**config.mk**
```make
export PLATFORM = asap7
export DESIGN_NAME = uart_rx_byte
export DESIGN_NICKNAME = d
export VERILOG_FILES = /design/src/rtl/uart_pkg.sv /design/src/rtl/uart_rx_sync.sv /design/src/rtl/uart_rx_byte.sv
export SDC_FILE = /design/constraint.sdc
export NUM_CORES = 1
export LEC_CHECK = 0
export ABC_AREA = 0
export BUFFER_PORTS_ARGS = -buffer_cell BUFx3_ASAP7_75t_R
export CORE_ASPECT_RATIO = 1.2
export CORE_MARGIN = 1
export CORE_UTILIZATION = 25
export CORNER = TC
export DETAILED_ROUTE_END_ITERATION = 6
export GPL_TIMING_DRIVEN = 0
export PLACE_DENSITY = 0.5
export SYNTH_ARGS = -nofsm -noshare
export SYNTH_HDL_FRONTEND = slang
export SYNTH_SLANG_ARGS = --single-unit
```
**constraint.sdc**
```tcl
# times in ps, capacitances in fF
create_clock -name clk -period 770 [get_ports clk]
set_clock_uncertainty 10 [all_clocks]
set_input_delay 0 -clock clk [delete_from_list [all_inputs] [get_ports clk]]
set_output_delay 0 -clock clk [all_outputs]
set_load 2 [all_outputs]
```
**src/rtl/uart_pkg.sv**
```systemverilog
// Shared UART definitions: baud-select encoding, bit-period table and
// receiver state encoding, used by both the receiver and the transmitter.
package uart_pkg;

    localparam int CNT_W = 18;

    typedef enum logic [2:0] {
        BAUD_300        = 3'd0,
        BAUD_1200       = 3'd1,
        BAUD_2400       = 3'd2,
        BAUD_4800       = 3'd3,
        BAUD_9600       = 3'd4,
        BAUD_19200      = 3'd5,
        BAUD_115200     = 3'd6,
        BAUD_115200_ALT = 3'd7
    } baud_e;

    typedef enum logic [2:0] {
        ST_IDLE,
        ST_START,
        ST_DATA,
        ST_STOP,
        ST_WAIT_IDLE
    } rx_state_e;

    // Bit period in 50 MHz clk cycles: 1e9 / baud / 20, integer division.
    function automatic logic [CNT_W-1:0] bit_period(input baud_e code);
        case (code)
            BAUD_300:   return 18'd166666;
            BAUD_1200:  return 18'd41666;
            BAUD_2400:  return 18'd20833;
            BAUD_4800:  return 18'd10416;
            BAUD_9600:  return 18'd5208;
            BAUD_19200: return 18'd2604;
            default:    return 18'd434;
        endcase
    endfunction

endpackage

```
**src/rtl/uart_rx_sync.sv**
```systemverilog
// Two-flop synchronizer for the asynchronous serial line plus a
// falling-edge detector on the synchronized value.
module uart_rx_sync (
    input  logic clk,
    input  logic rst,
    input  logic din,
    output logic line,
    output logic fall
);

    logic       meta;
    logic       prev;
    logic [2:0] armed;

    // NOTE: sequential state uses non-blocking assignments so every flop
    // samples the pre-edge value of its neighbour, giving a true shift chain.
    always_ff @(posedge clk or posedge rst) begin
        if (rst) begin
            meta  <= 1'b1;
            line  <= 1'b1;
            prev  <= 1'b1;
            armed <= '0;
        end else begin
            meta  <= din;
            line  <= meta;
            prev  <= line;
            armed <= {armed[1:0], 1'b1};
        end
    end

    // Edges are ignored until prev holds a real line sample, so a line that
    // is already low when reset drops is not mistaken for a start bit.
    assign fall = armed[2] & prev & ~line;

endmodule

```
**src/rtl/uart_rx_byte.sv**
```systemverilog
// 8N1 UART byte receiver with selectable baud rate, mid-bit sampling,
// framing-error detection and break handling.
module uart_rx_byte
    import uart_pkg::*;
(
    input  logic       clk,
    input  logic       rst,
    input  logic       uart_rx,
    input  logic [2:0] baud_set,
    output logic [7:0] byte_out,
    output logic       rx_done,
    output logic       frame_err
);

    logic             line;
    logic             fall;
    rx_state_e        state, state_next;
    logic [CNT_W-1:0] cnt, cnt_next;
    logic [CNT_W-1:0] period;
    logic [CNT_W-1:0] half_m1;
    logic [2:0]       bit_idx, bit_idx_next;
    baud_e            baud_q;
    logic [7:0]       shift;
    logic             latch_baud;
    logic             shift_en;
    logic             done_set;
    logic             err_set;

    uart_rx_sync u_sync (
        .clk  (clk),
        .rst  (rst),
        .din  (uart_rx),
        .line (line),
        .fall (fall)
    );

    // Rate is frozen at the start edge, so mid-frame baud_set changes are inert.
    assign period  = bit_period(baud_q);
    assign half_m1 = (period >> 1) - 18'd1;

    // NOTE: every output of this block is given a default first; a path that
    // leaves one unassigned would infer a latch.
    always_comb begin
        state_next   = state;
        cnt_next     = cnt + 18'd1;
        bit_idx_next = bit_idx;
        latch_baud   = 1'b0;
        shift_en     = 1'b0;
        done_set     = 1'b0;
        err_set      = 1'b0;

        case (state)
            ST_IDLE: begin
                cnt_next = '0;
                if (fall) begin
                    state_next = ST_START;
                    latch_baud = 1'b1;
                end
            end
            ST_START: begin
                if (cnt == half_m1) begin
                    cnt_next     = '0;
                    bit_idx_next = '0;
                    state_next   = line ? ST_IDLE : ST_DATA;
                end
            end
            ST_DATA: begin
                if (cnt == period - 18'd1) begin
                    cnt_next     = '0;
                    shift_en     = 1'b1;
                    bit_idx_next = bit_idx + 3'd1;
                    if (bit_idx == 3'd7) state_next = ST_STOP;
                end
            end
            ST_STOP: begin
                if (cnt == period - 18'd1) begin
                    cnt_next = '0;
                    if (line) begin
                        done_set   = 1'b1;
                        state_next = ST_IDLE;
                    end else begin
                        err_set    = 1'b1;
                        state_next = ST_WAIT_IDLE;
                    end
                end
            end
            ST_WAIT_IDLE: begin
                // A held-low line (break) stays here, yielding a single frame_err.
                cnt_next = '0;
                if (line) state_next = ST_IDLE;
            end
            default: begin
                cnt_next   = '0;
                state_next = ST_IDLE;
            end
        endcase
    end

    // NOTE: the shift register is a handful of flops, not a memory array, so
    // it takes the reset like any other state and a fresh frame never sees
    // stale bits.
    always_ff @(posedge clk or posedge rst) begin
        if (rst) begin
            state     <= ST_IDLE;
            cnt       <= '0;
            bit_idx   <= '0;
            baud_q    <= BAUD_115200;
            shift     <= '0;
            byte_out  <= '0;
            rx_done   <= 1'b0;
            frame_err <= 1'b0;
        end else begin
            state     <= state_next;
            cnt       <= cnt_next;
            bit_idx   <= bit_idx_next;
            rx_done   <= done_set;
            frame_err <= err_set;
            if (latch_baud) baud_q   <= baud_e'(baud_set);
            if (shift_en)   shift    <= {line, shift[7:1]};
            if (done_set)   byte_out <= shift;
        end
    end

endmodule

```
==> results of run 1 <==
sequential cells by signal, indices dropped and copies added (netlist names):
signal and flops:
baud_q 3, bit_idx 3, byte_out 8, cnt 18, frame_err 1, rx_done 1
shift 8, state 3, u_sync.armed 3, u_sync.line 1, u_sync.meta 1, u_sync.prev 1
final cells by class:
| type | instances | area share |
|---|---|---|
| multi-input cells | 238 | 0.421 |
| well taps | 110 | 0.0557 |
| clock inverters | 1 | 0.00203 |
| clock buffers | 7 | 0.0160 |
| plain buffers | 28 | 0.0370 |
| inverters | 46 | 0.0352 |
| repair buffers | 39 | 0.0575 |
| tie cells | 52 | 0.0395 |
| flip-flops and latches | 51 | 0.336 |
worst paths after layout:
kind,endpoint,slack [ps]
worst max register to register,cnt[17]$_DFF_PP0_,295
worst max-delay path,cnt[17]$_DFF_PP0_,295
min in group asynchronous,baud_q[1]$_DFFE_PP1P_,18
max in group asynchronous,shift[1]$_DFFE_PP0P_,658
worst min-delay path,u_sync.meta$_DFF_PP1_,10
worst min register to register,u_sync.armed[2]$_DFF_PP0_,35
layer usage:
metal  vias to the layer above  wire (µm)  GRT usage
M6                           0          0          0
M4                          17         63     0.0107
M1                        1379          -          -
M2                        1974        357      0.101
M3                         168        566      0.115
M5                           0         21     0.0125
M7                           -          0          0
placed cells by master (no fill, tap or decap), types with 5 or more instances in the layout:
cell type / n
AND2x2: 13
AND3x1: 40
AND4x1: 7
AND5x1: 6
AO21x1: 18
AO32x1: 7
BUFx2: 47
BUFx3: 18
BUFx4: 5
DFFASRHQNx1: 51
INVx1: 45
NAND2x1: 43
OA211x2: 10
OA21x2: 26
OAI21x1: 5
OR2x2: 7
OR3x1: 21
TIEHIx1: 52
XNOR2x2: 5
XOR2x2: 7
critical path, cell delays in order, from the launching register on:
cell         delay (ps)
DFFASRHQNx1          63
BUFx4f               29
OR5x1                62
OR3x1                48
OR4x1                54
OR3x1                45
OR4x1                53
OR3x1                38
XOR2x2               37
AND2x4               18
kinds of logic after synthesis:
family	Yosys count
AOI/OAI and AO/OA	80
other	1
DFF	51
buffers and inverters	74
and+or+nand+nor	146
xor gates and xnor gates	12
power by group through the flow:
stage          clock network, mW  registers, mW  logic [mW]
3_3_place_gp                   0         0.0832       0.218
4_1_cts                   0.0518         0.0811       0.225
2_1_floorplan                  0         0.0813       0.194
6_report                  0.0501         0.0811       0.226
3_5_place_dp                   0         0.0830       0.220
5_1_grt                   0.0539         0.0818       0.234
timing repair:
action / CTS / global route
hold buffers: 23 / 0
resized for setup: 0 / 0
endpoints found under the hold margin: 42 / 0
==> flow_summary.json, run 1 <==
{
  "fin_util": 0.308,
  "synth_common_cells": "DFFASRHQNx1, INVx1, NAND2x1",
  "ys_async_sr_fraction": 1.00,
  "path_max_fanout": 9,
  "initial_core_util": 0.256,
  "synth_area_leaders": "DFFASRHQNx1, NAND2x1, AND3x1",
  "hold_path_class": "in2reg",
  "yosys.area_share.adder": 0,
  "synth_comb_area_leader": "simple AND/OR/NAND/NOR gates",
  "synth_ff_type": "DFFASRHQNx1",
  "synth_top_cell_area_share": 0.405,
  "synth_simple_gate_area_share": 0.277,
  "fin_tns_setup_ps": 0,
  "cts.sinks": 51,
  "ys_types": 35,
  "grt_util_all_layers": 0.0498,
  "switchingPower_mw": 0.152,
  "rr_worst_depth": 9,
  "viasPerCell": 6.19,
  "clk_pin_slew_ps": 30,
  "dieArea_um2": 251,
  "synth_seq_area_share": 0.405,
  "grt_start_max_net_pins": 30,
  "synth_xor_area_frac": 0.0403,
  "netlist_area_um2": 47.8,
  "wl_per_cell_um": 1.76,
  "clk_latency_ps": 60,
  "dp.cells": 541,
  "arrival_ps": 513,
  "critPathKind": "reg2reg",
  "grt_pass1_vias": 3245,
  "final_nets": 467,
  "layout_min_cycle_time_ps": 475,
  "drc_errors": 0,
  "vdd_drop_max_mv": 1.37,
  "rows": 55,
  "critPathLaunchType": "flip-flop",
  "clockRootBuffer": "BUFx4",
  "startpoint": "cnt[1]$_DFF_PP0_",
  "post-cts-setup-buffers": 0,
  "area_growth_pct": 20.5,
  "status": "completed",
  "slew-limit-headroom": 0.718,
  "dp_hpwl_um": 752,
  "gp_congestion": 0.574,
  "synth.avg_cell_area_um2": 0.131,
  "finalCritPeriodShare": 0.617,
  "ant_nets": 0,
  "worstHoldStart": "uart_rx",
  "core_um2": 187,
  "crit_path_end_kind": "flip-flop",
  "antenna_cells": 0,
  "finalHoldViolCount": 0,
  "wl_um": 1010,
  "tightestPinTransition_ps": 90.1,
  "finalSetupViolCount": 0,
  "yosysWarnings": 1,
  "holdWs_ps": 9.53,
  "post_dp_cell_area_um2": 54.9,
  "multi_input_area_um2": 24.3,
  "cts_tree": "built",
  "hold-path-cell-count": 6,
  "die_width_um": 14.6,
  "seq_area_um2": 19.3,
  "first_pass_iters": 4,
  "cts_inserted_buffers": 5,
  "yosysMostFrequentCell": "DFFASRHQNx1",
  "gr-total-overflow": 0,
  "setup_ws_ps": 295,
  "leakagePower_nw": 42.7,
  "pin_count": 16,
  "via_count": 3538,
  "yosysTopAreaCell": "DFFASRHQNx1",
  "power_density_nw_per_um2": 6200,
  "stdcell_area_um2": 57.6,
  "cts_max_path_buffers": 2,
  "p_seq_frac": 0.227,
  "initialDrtViolationCount": 109,
  "synth_cells": 364,
  "power_frac_clock": 0.140,
  "io_buffers": 15,
  "drive_above_1_share": 0.325,
  "drv_cap": 0,
  "dieHeight_um": 17.1,
  "layoutNonFillerInstCount": 572,
  "power_frac_comb": 0.632,
  "r2r-start": "cnt[1]$_DFF_PP0_",
  "power.total_mw": 0.357,
  "synth_compound_area_frac": 0.190,
  "internal_power_mw": 0.205,
  "fmax_ghz": 2.10,
  "synth_seq_cells": 51,
  "slew_viol_final": 0,
  "rsz0062_at_grt": "false",
  "grt_pass1_wl_um": 1610,
  "htree_levels": 2,
  "crit_required_ps": 807,
  "swShare": 0.425,
  "place_ws_ps": 300,
  "fillCellCount": 892
}
(Power assumes the default switching activity.)
==> run 2, diff against run 1 <==
==> constraint.sdc (replaced) <==
# times in ps, capacitances in fF
create_clock -name clk -period 476 [get_ports clk]
set_clock_uncertainty 10 [all_clocks]
set_input_delay 0 -clock clk [delete_from_list [all_inputs] [get_ports clk]]
set_output_delay 0 -clock clk [all_outputs]
set_load 2 [all_outputs]
==> run 2 against run 1 <==
Largest cell class unchanged. Sequential power is 62% higher. Setup slack worse by 290 ps. Clock power is 62% higher. Largest power group unchanged. Design area is 0.33% higher.
==> flow_summary.json, run 2 (synthesized netlist as in run 1, its figures left out) <==
{
  "clk_pin_slew_ps": 30,
  "holdPathEnd": "u_sync.meta$_DFF_PP1_",
  "rows": 55,
  "slew_viol_final": 0,
  "layoutNonFillerInstCount": 574,
  "fmax_ghz": 2.13,
  "layout_common_cells": "TIEHIx1, DFFASRHQNx1, BUFx2",
  "slew-limit-headroom": 0.716,
  "wl_per_cell_um": 1.77,
  "drc_errors": 0,
  "dp_hpwl_um": 752,
  "area_growth_pct": 20.9,
  "vdd_drop_max_mv": 2.22,
  "dieArea_um2": 251,
  "wl_um": 1020,
  "core_um2": 187,
  "dieHeight_um": 17.1,
  "leakagePower_nw": 43.2,
  "finalHoldViolCount": 0,
  "top_register": "cnt",
  "hold-path-cell-count": 6,
  "r2r-start": "cnt[1]$_DFF_PP0_",
  "worstHoldStart": "uart_rx",
  "gr-total-overflow": 0,
  "finalCritPeriodShare": 0.988,
  "final_nets": 469,
  "arrival_ps": 508,
  "clk_latency_ps": 60,
  "clockRootBuffer": "BUFx4",
  "fin_tns_setup_ps": 0,
  "finalSetupViolCount": 0,
  "rr_worst_depth": 9,
  "critPathLaunchType": "flip-flop",
  "r2r-end": "cnt[17]$_DFF_PP0_",
  "reg.largest.list": "cnt: 18 flops, byte_out: 8 flops, shift: 8 flops",
  "gp_congestion": 0.574,
  "hold_path_class": "in2reg",
  "cts.sinks": 51,
  "io_buffers": 15,
  "drive_above_1_share": 0.330,
  "htree_levels": 2,
  "largest_reg_flops": 18,
  "pin_count": 16,
  "layout_min_cycle_time_ps": 470,
  "ant_nets": 0,
  "cts_inserted_buffers": 5,
  "grt_pass1_wl_um": 1610,
  "path_max_fanout": 9,
  "grt_util_all_layers": 0.0498,
  "fillCellCount": 891,
  "mostFrequentLayoutCell": "TIEHIx1",
  "initial_core_util": 0.256,
  "startpoint": "cnt[1]$_DFF_PP0_",
  "power_density_nw_per_um2": 10000,
  "antenna_cells": 0,
  "first_pass_iters": 2,
  "grt_start_max_net_pins": 30,
  "die_width_um": 14.6,
  "initialDrtViolationCount": 95,
  "viasPerCell": 6.25,
  "grt_pass1_vias": 3245,
  "crit_required_ps": 514,
  "via_count": 3586,
  "dp.cells": 541,
  "critPathKind": "reg2reg",
  "cts_max_path_buffers": 2,
  "crit_path_end_kind": "flip-flop",
  "drv_cap": 0,
  "tightestPinTransition_ps": 91.0,
  "status": "completed",
  "cts_tree": "built",
  "r2r_slack_ps": 6
}
## run 2: metrics by stage
step           worst slack [ps]   util  power, mW  cell area, µm²  hold WS [ps]
2_1_floorplan              29.7      -      0.446            50.0         -20.4
3_3_place_gp               7.13  0.292      0.488            54.5         -5.36
3_5_place_dp               5.69  0.294      0.491            54.9         -5.52
4_1_cts                   0.508  0.308      0.579            57.6          7.91
5_1_grt                  -0.312  0.309      0.599            57.8          6.37
6_report                   5.87  0.309      0.579            57.8          9.46
## run 2: layer usage
layer | track usage | vias to the layer above | wire length [µm]
M6 | 0 | 0 | 0
M5 | 0.0125 | 0 | 21
M1 | - | 1383 | -
M4 | 0.0107 | 18 | 56
M3 | 0.115 | 156 | 571
M2 | 0.101 | 2029 | 369
M7 | 0 | - | 0
## run 2: repair_timing
item / 4_1_cts / 5_1_grt
hold buffers: 23 / 0
resized for setup: 0 / 1
setup endpoints to repair: 0 / 1
setup buffers: 0 / 2
hold endpoints to repair: 42 / 0
## run 2: worst max-delay path, stage by stage, from the launching register on
cell	delay, ps
DFFASRHQNx1	63
BUFx4f	29
OR5x1	62
OR3x2	48
OR4x1	52
OR3x1	43
OR4x1	53
OR3x1	38
XOR2x2	37
AND2x4	18
## run 2: area by class of cell
cell class	count	area [µm²]	area share
multi-input combinational	238	24.3	0.420
sequential	51	19.3	0.335
timing repair buffer	41	3.48	0.0603
tap	110	3.21	0.0555
tie	52	2.27	0.0394
buffer	28	2.13	0.0369
inverter	46	2.03	0.0351
clock buffer	7	0.919	0.0159
clock inverter	1	0.117	0.00202
## run 2: worst max-delay path by stage
stage          slack [ps]           endpoint
2_1_floorplan          30  cnt[17]$_DFF_PP0_
3_3_place_gp            7  cnt[17]$_DFF_PP0_
3_5_place_dp            6  cnt[17]$_DFF_PP0_
4_1_cts               0.5  cnt[17]$_DFF_PP0_
5_1_grt              -0.3  cnt[17]$_DFF_PP0_
6_report                6  cnt[17]$_DFF_PP0_
## run 2: where the power goes
group / switching [mW] / leakage [nW] / internal, mW
sequential: 0.0158 / 7.85 / 0.115
combinational: 0.188 / 34.0 / 0.178
clock: 0.0429 / 1.36 / 0.0383
==> run 3, diff against run 2 <==
--- a/config.mk
+++ b/config.mk
@@ -7,13 +7,15 @@
 export LEC_CHECK = 0
 export ABC_AREA = 0
 export BUFFER_PORTS_ARGS = -buffer_cell BUFx3_ASAP7_75t_R
+export CELL_PAD_IN_SITES_DETAIL_PLACEMENT = 1
+export CELL_PAD_IN_SITES_GLOBAL_PLACEMENT = 2
 export CORE_ASPECT_RATIO = 1.2
 export CORE_MARGIN = 1
 export CORE_UTILIZATION = 25
 export CORNER = TC
 export DETAILED_ROUTE_END_ITERATION = 6
 export GPL_TIMING_DRIVEN = 0
-export PLACE_DENSITY = 0.5
+export PLACE_DENSITY = 0.63
 export SYNTH_ARGS = -nofsm -noshare
 export SYNTH_HDL_FRONTEND = slang
 export SYNTH_SLANG_ARGS = --single-unit
==> run 3 against run 2 <==
Sequential cell count stayed put. Clock-buffer cell count is 2 lower. Wire length is 11% higher. Design area is 0.50% higher. Maximum frequency is 2.7% higher. Highest routed layer unchanged. Worst hold slack worse by 2.4 ps. Global-route usage is 0.64 points higher. Setup slack better by 12 ps. Largest power group unchanged. Core utilization is 0.16 points higher.
==> flow_summary.json, run 3 (synthesized netlist as in run 1, its figures left out) <==
{
  "core_um2": 187,
  "cts_tree": "built",
  "via_count": 3568,
  "m3_length_um": 602,
  "wl_um": 1130,
  "layout_common_cells": "TIEHIx1, DFFASRHQNx1, BUFx2",
  "drive_above_1_share": 0.332,
  "hold-path-cell-count": 6,
  "critPathKind": "reg2reg",
  "reg.largest.list": "cnt: 18 flops, byte_out: 8 flops, shift: 8 flops",
  "htree_levels": 2,
  "area_growth_pct": 21.5,
  "leakagePower_nw": 43.3,
  "seq_area_um2": 19.3,
  "r2r-start": "cnt[1]$_DFF_PP0_",
  "wl_m4_um": 46,
  "slew-limit-headroom": 0.747,
  "grt_pass1_vias": 3428,
  "drc_errors": 0,
  "cts_inserted_buffers": 5,
  "fmax_ghz": 2.18,
  "tightestPinTransition_ps": 81.0,
  "cts_max_path_buffers": 2,
  "cts.sinks": 51,
  "top_register": "cnt",
  "die_width_um": 14.6,
  "grt_start_max_net_pins": 23,
  "power.total_mw": 0.575,
  "worstHoldStart": "uart_rx",
  "dieHeight_um": 17.1,
  "initial_core_util": 0.256,
  "finalCritPeriodShare": 0.962,
  "clk_pin_slew_ps": 32,
  "layout_min_cycle_time_ps": 458,
  "clk_latency_ps": 63,
  "io_buffers": 15,
  "rows": 55,
  "pin_count": 16,
  "multi_input_area_um2": 24.3,
  "wl_per_cell_um": 1.96,
  "crit_required_ps": 513,
  "grt_pass1_wl_um": 1780,
  "fin_tns_setup_ps": 0,
  "rr_worst_depth": 9,
  "clockRootBuffer": "BUFx4",
  "crit_path_end_kind": "flip-flop",
  "antenna_cells": 0,
  "slew_viol_final": 0,
  "grt_util_all_layers": 0.0562,
  "r2r-end": "cnt[17]$_DFF_PP0_",
  "rsz0062_at_grt": "false",
  "hold_path_class": "in2reg",
  "gr-total-overflow": 0,
  "power_density_nw_per_um2": 9910,
  "final_nets": 469,
  "dp_hpwl_um": 850,
  "dieArea_um2": 251,
  "largest_reg_flops": 18,
  "status": "completed",
  "gp_congestion": 0.557,
  "initialDrtViolationCount": 65,
  "first_pass_iters": 4,
  "path_max_fanout": 9,
  "fillCellCount": 1085,
  "critPathLaunchType": "flip-flop",
  "arrival_ps": 495,
  "viasPerCell": 6.22,
  "ant_nets": 0,
  "vdd_drop_max_mv": 1.96,
  "holdPathEnd": "u_sync.meta$_DFF_PP1_",
  "holdWs_ps": 7.02,
  "finalSetupViolCount": 0,
  "mostFrequentLayoutCell": "TIEHIx1",
  "r2r_slack_ps": 18,
  "finalHoldViolCount": 0,
  "wl_m2_um": 458,
  "drv_cap": 0
}
==> run 3: power breakdown <==
group          internal (mW)  switching, mW
Clock                 0.0240         0.0508
Sequential             0.115         0.0154
Combinational          0.180          0.190
==> run 3: timing repair <==
action	CTS	global route
endpoints found under the hold margin	55	0
endpoints found under the setup margin	1	1
pin swaps	3	2
setup buffers	0	2
gates resized for setup	1	1
hold buffers	22	0
==> run 3: layer usage <==
metal / vias up / part of all wire / GRT usage
M1: 1383 / - / -
M2: 2074 / 0.41 / 0.124
M5: 0 / 0.018 / 0.0127
M4: 13 / 0.041 / 0.0129
M3: 98 / 0.53 / 0.121
M6: 0 / 0 / 0
M7: - / 0 / 0
==> run 3: final cells by class <==
cell class | count | share of cell area
inverters | 46 | 0.0349
multi-input cells | 238 | 0.418
plain buffers | 28 | 0.0367
well taps | 110 | 0.0552
tie cells | 52 | 0.0392
clock inverters | 3 | 0.00954
flip-flops and latches | 51 | 0.333
clock buffers | 5 | 0.00879
repair buffers | 41 | 0.0643
==> run 3: worst max path at each step <==
| stage | from | end | cells after the start | slack (ps) |
|---|---|---|---|---|
| after floorplan | cnt[1]$_DFF_PP0_ | cnt[17]$_DFF_PP0_ | 9 | 30 |
| after global placement | cnt[1]$_DFF_PP0_ | cnt[17]$_DFF_PP0_ | 9 | 8 |
| after detailed placement | cnt[1]$_DFF_PP0_ | cnt[17]$_DFF_PP0_ | 9 | 4 |
| after CTS | cnt[0]$_DFF_PP0_ | cnt[17]$_DFF_PP0_ | 9 | 3 |
| after global routing | cnt[1]$_DFF_PP0_ | cnt[17]$_DFF_PP0_ | 9 | 4 |
| final | cnt[1]$_DFF_PP0_ | cnt[17]$_DFF_PP0_ | 9 | 18 |
==> run 3: critical path, cell delays in order, from the launching register on <==
cell         delay [ps]
DFFASRHQNx1          64
BUFx4f               29
OR5x1                58
OR3x2                48
OR4x1                52
OR3x2                46
OR4x1                43
OR3x1                36
XOR2x2               36
AND2x4               18
==> run 3: metrics by stage <==
| step | utilization | instances | cell area [µm²] | setup WS (ps) |
|---|---|---|---|---|
| after detailed placement | 0.295 | 542 | 55.2 | 3.59 |
| after CTS | 0.310 | 572 | 57.9 | 2.99 |
| after global placement | 0.292 | 540 | 54.5 | 7.82 |
| after floorplan | - | 415 | 50.0 | 29.7 |
| final | 0.311 | 574 | 58.1 | 18.1 |
| after global routing | 0.311 | 574 | 58.1 | 4.16 |
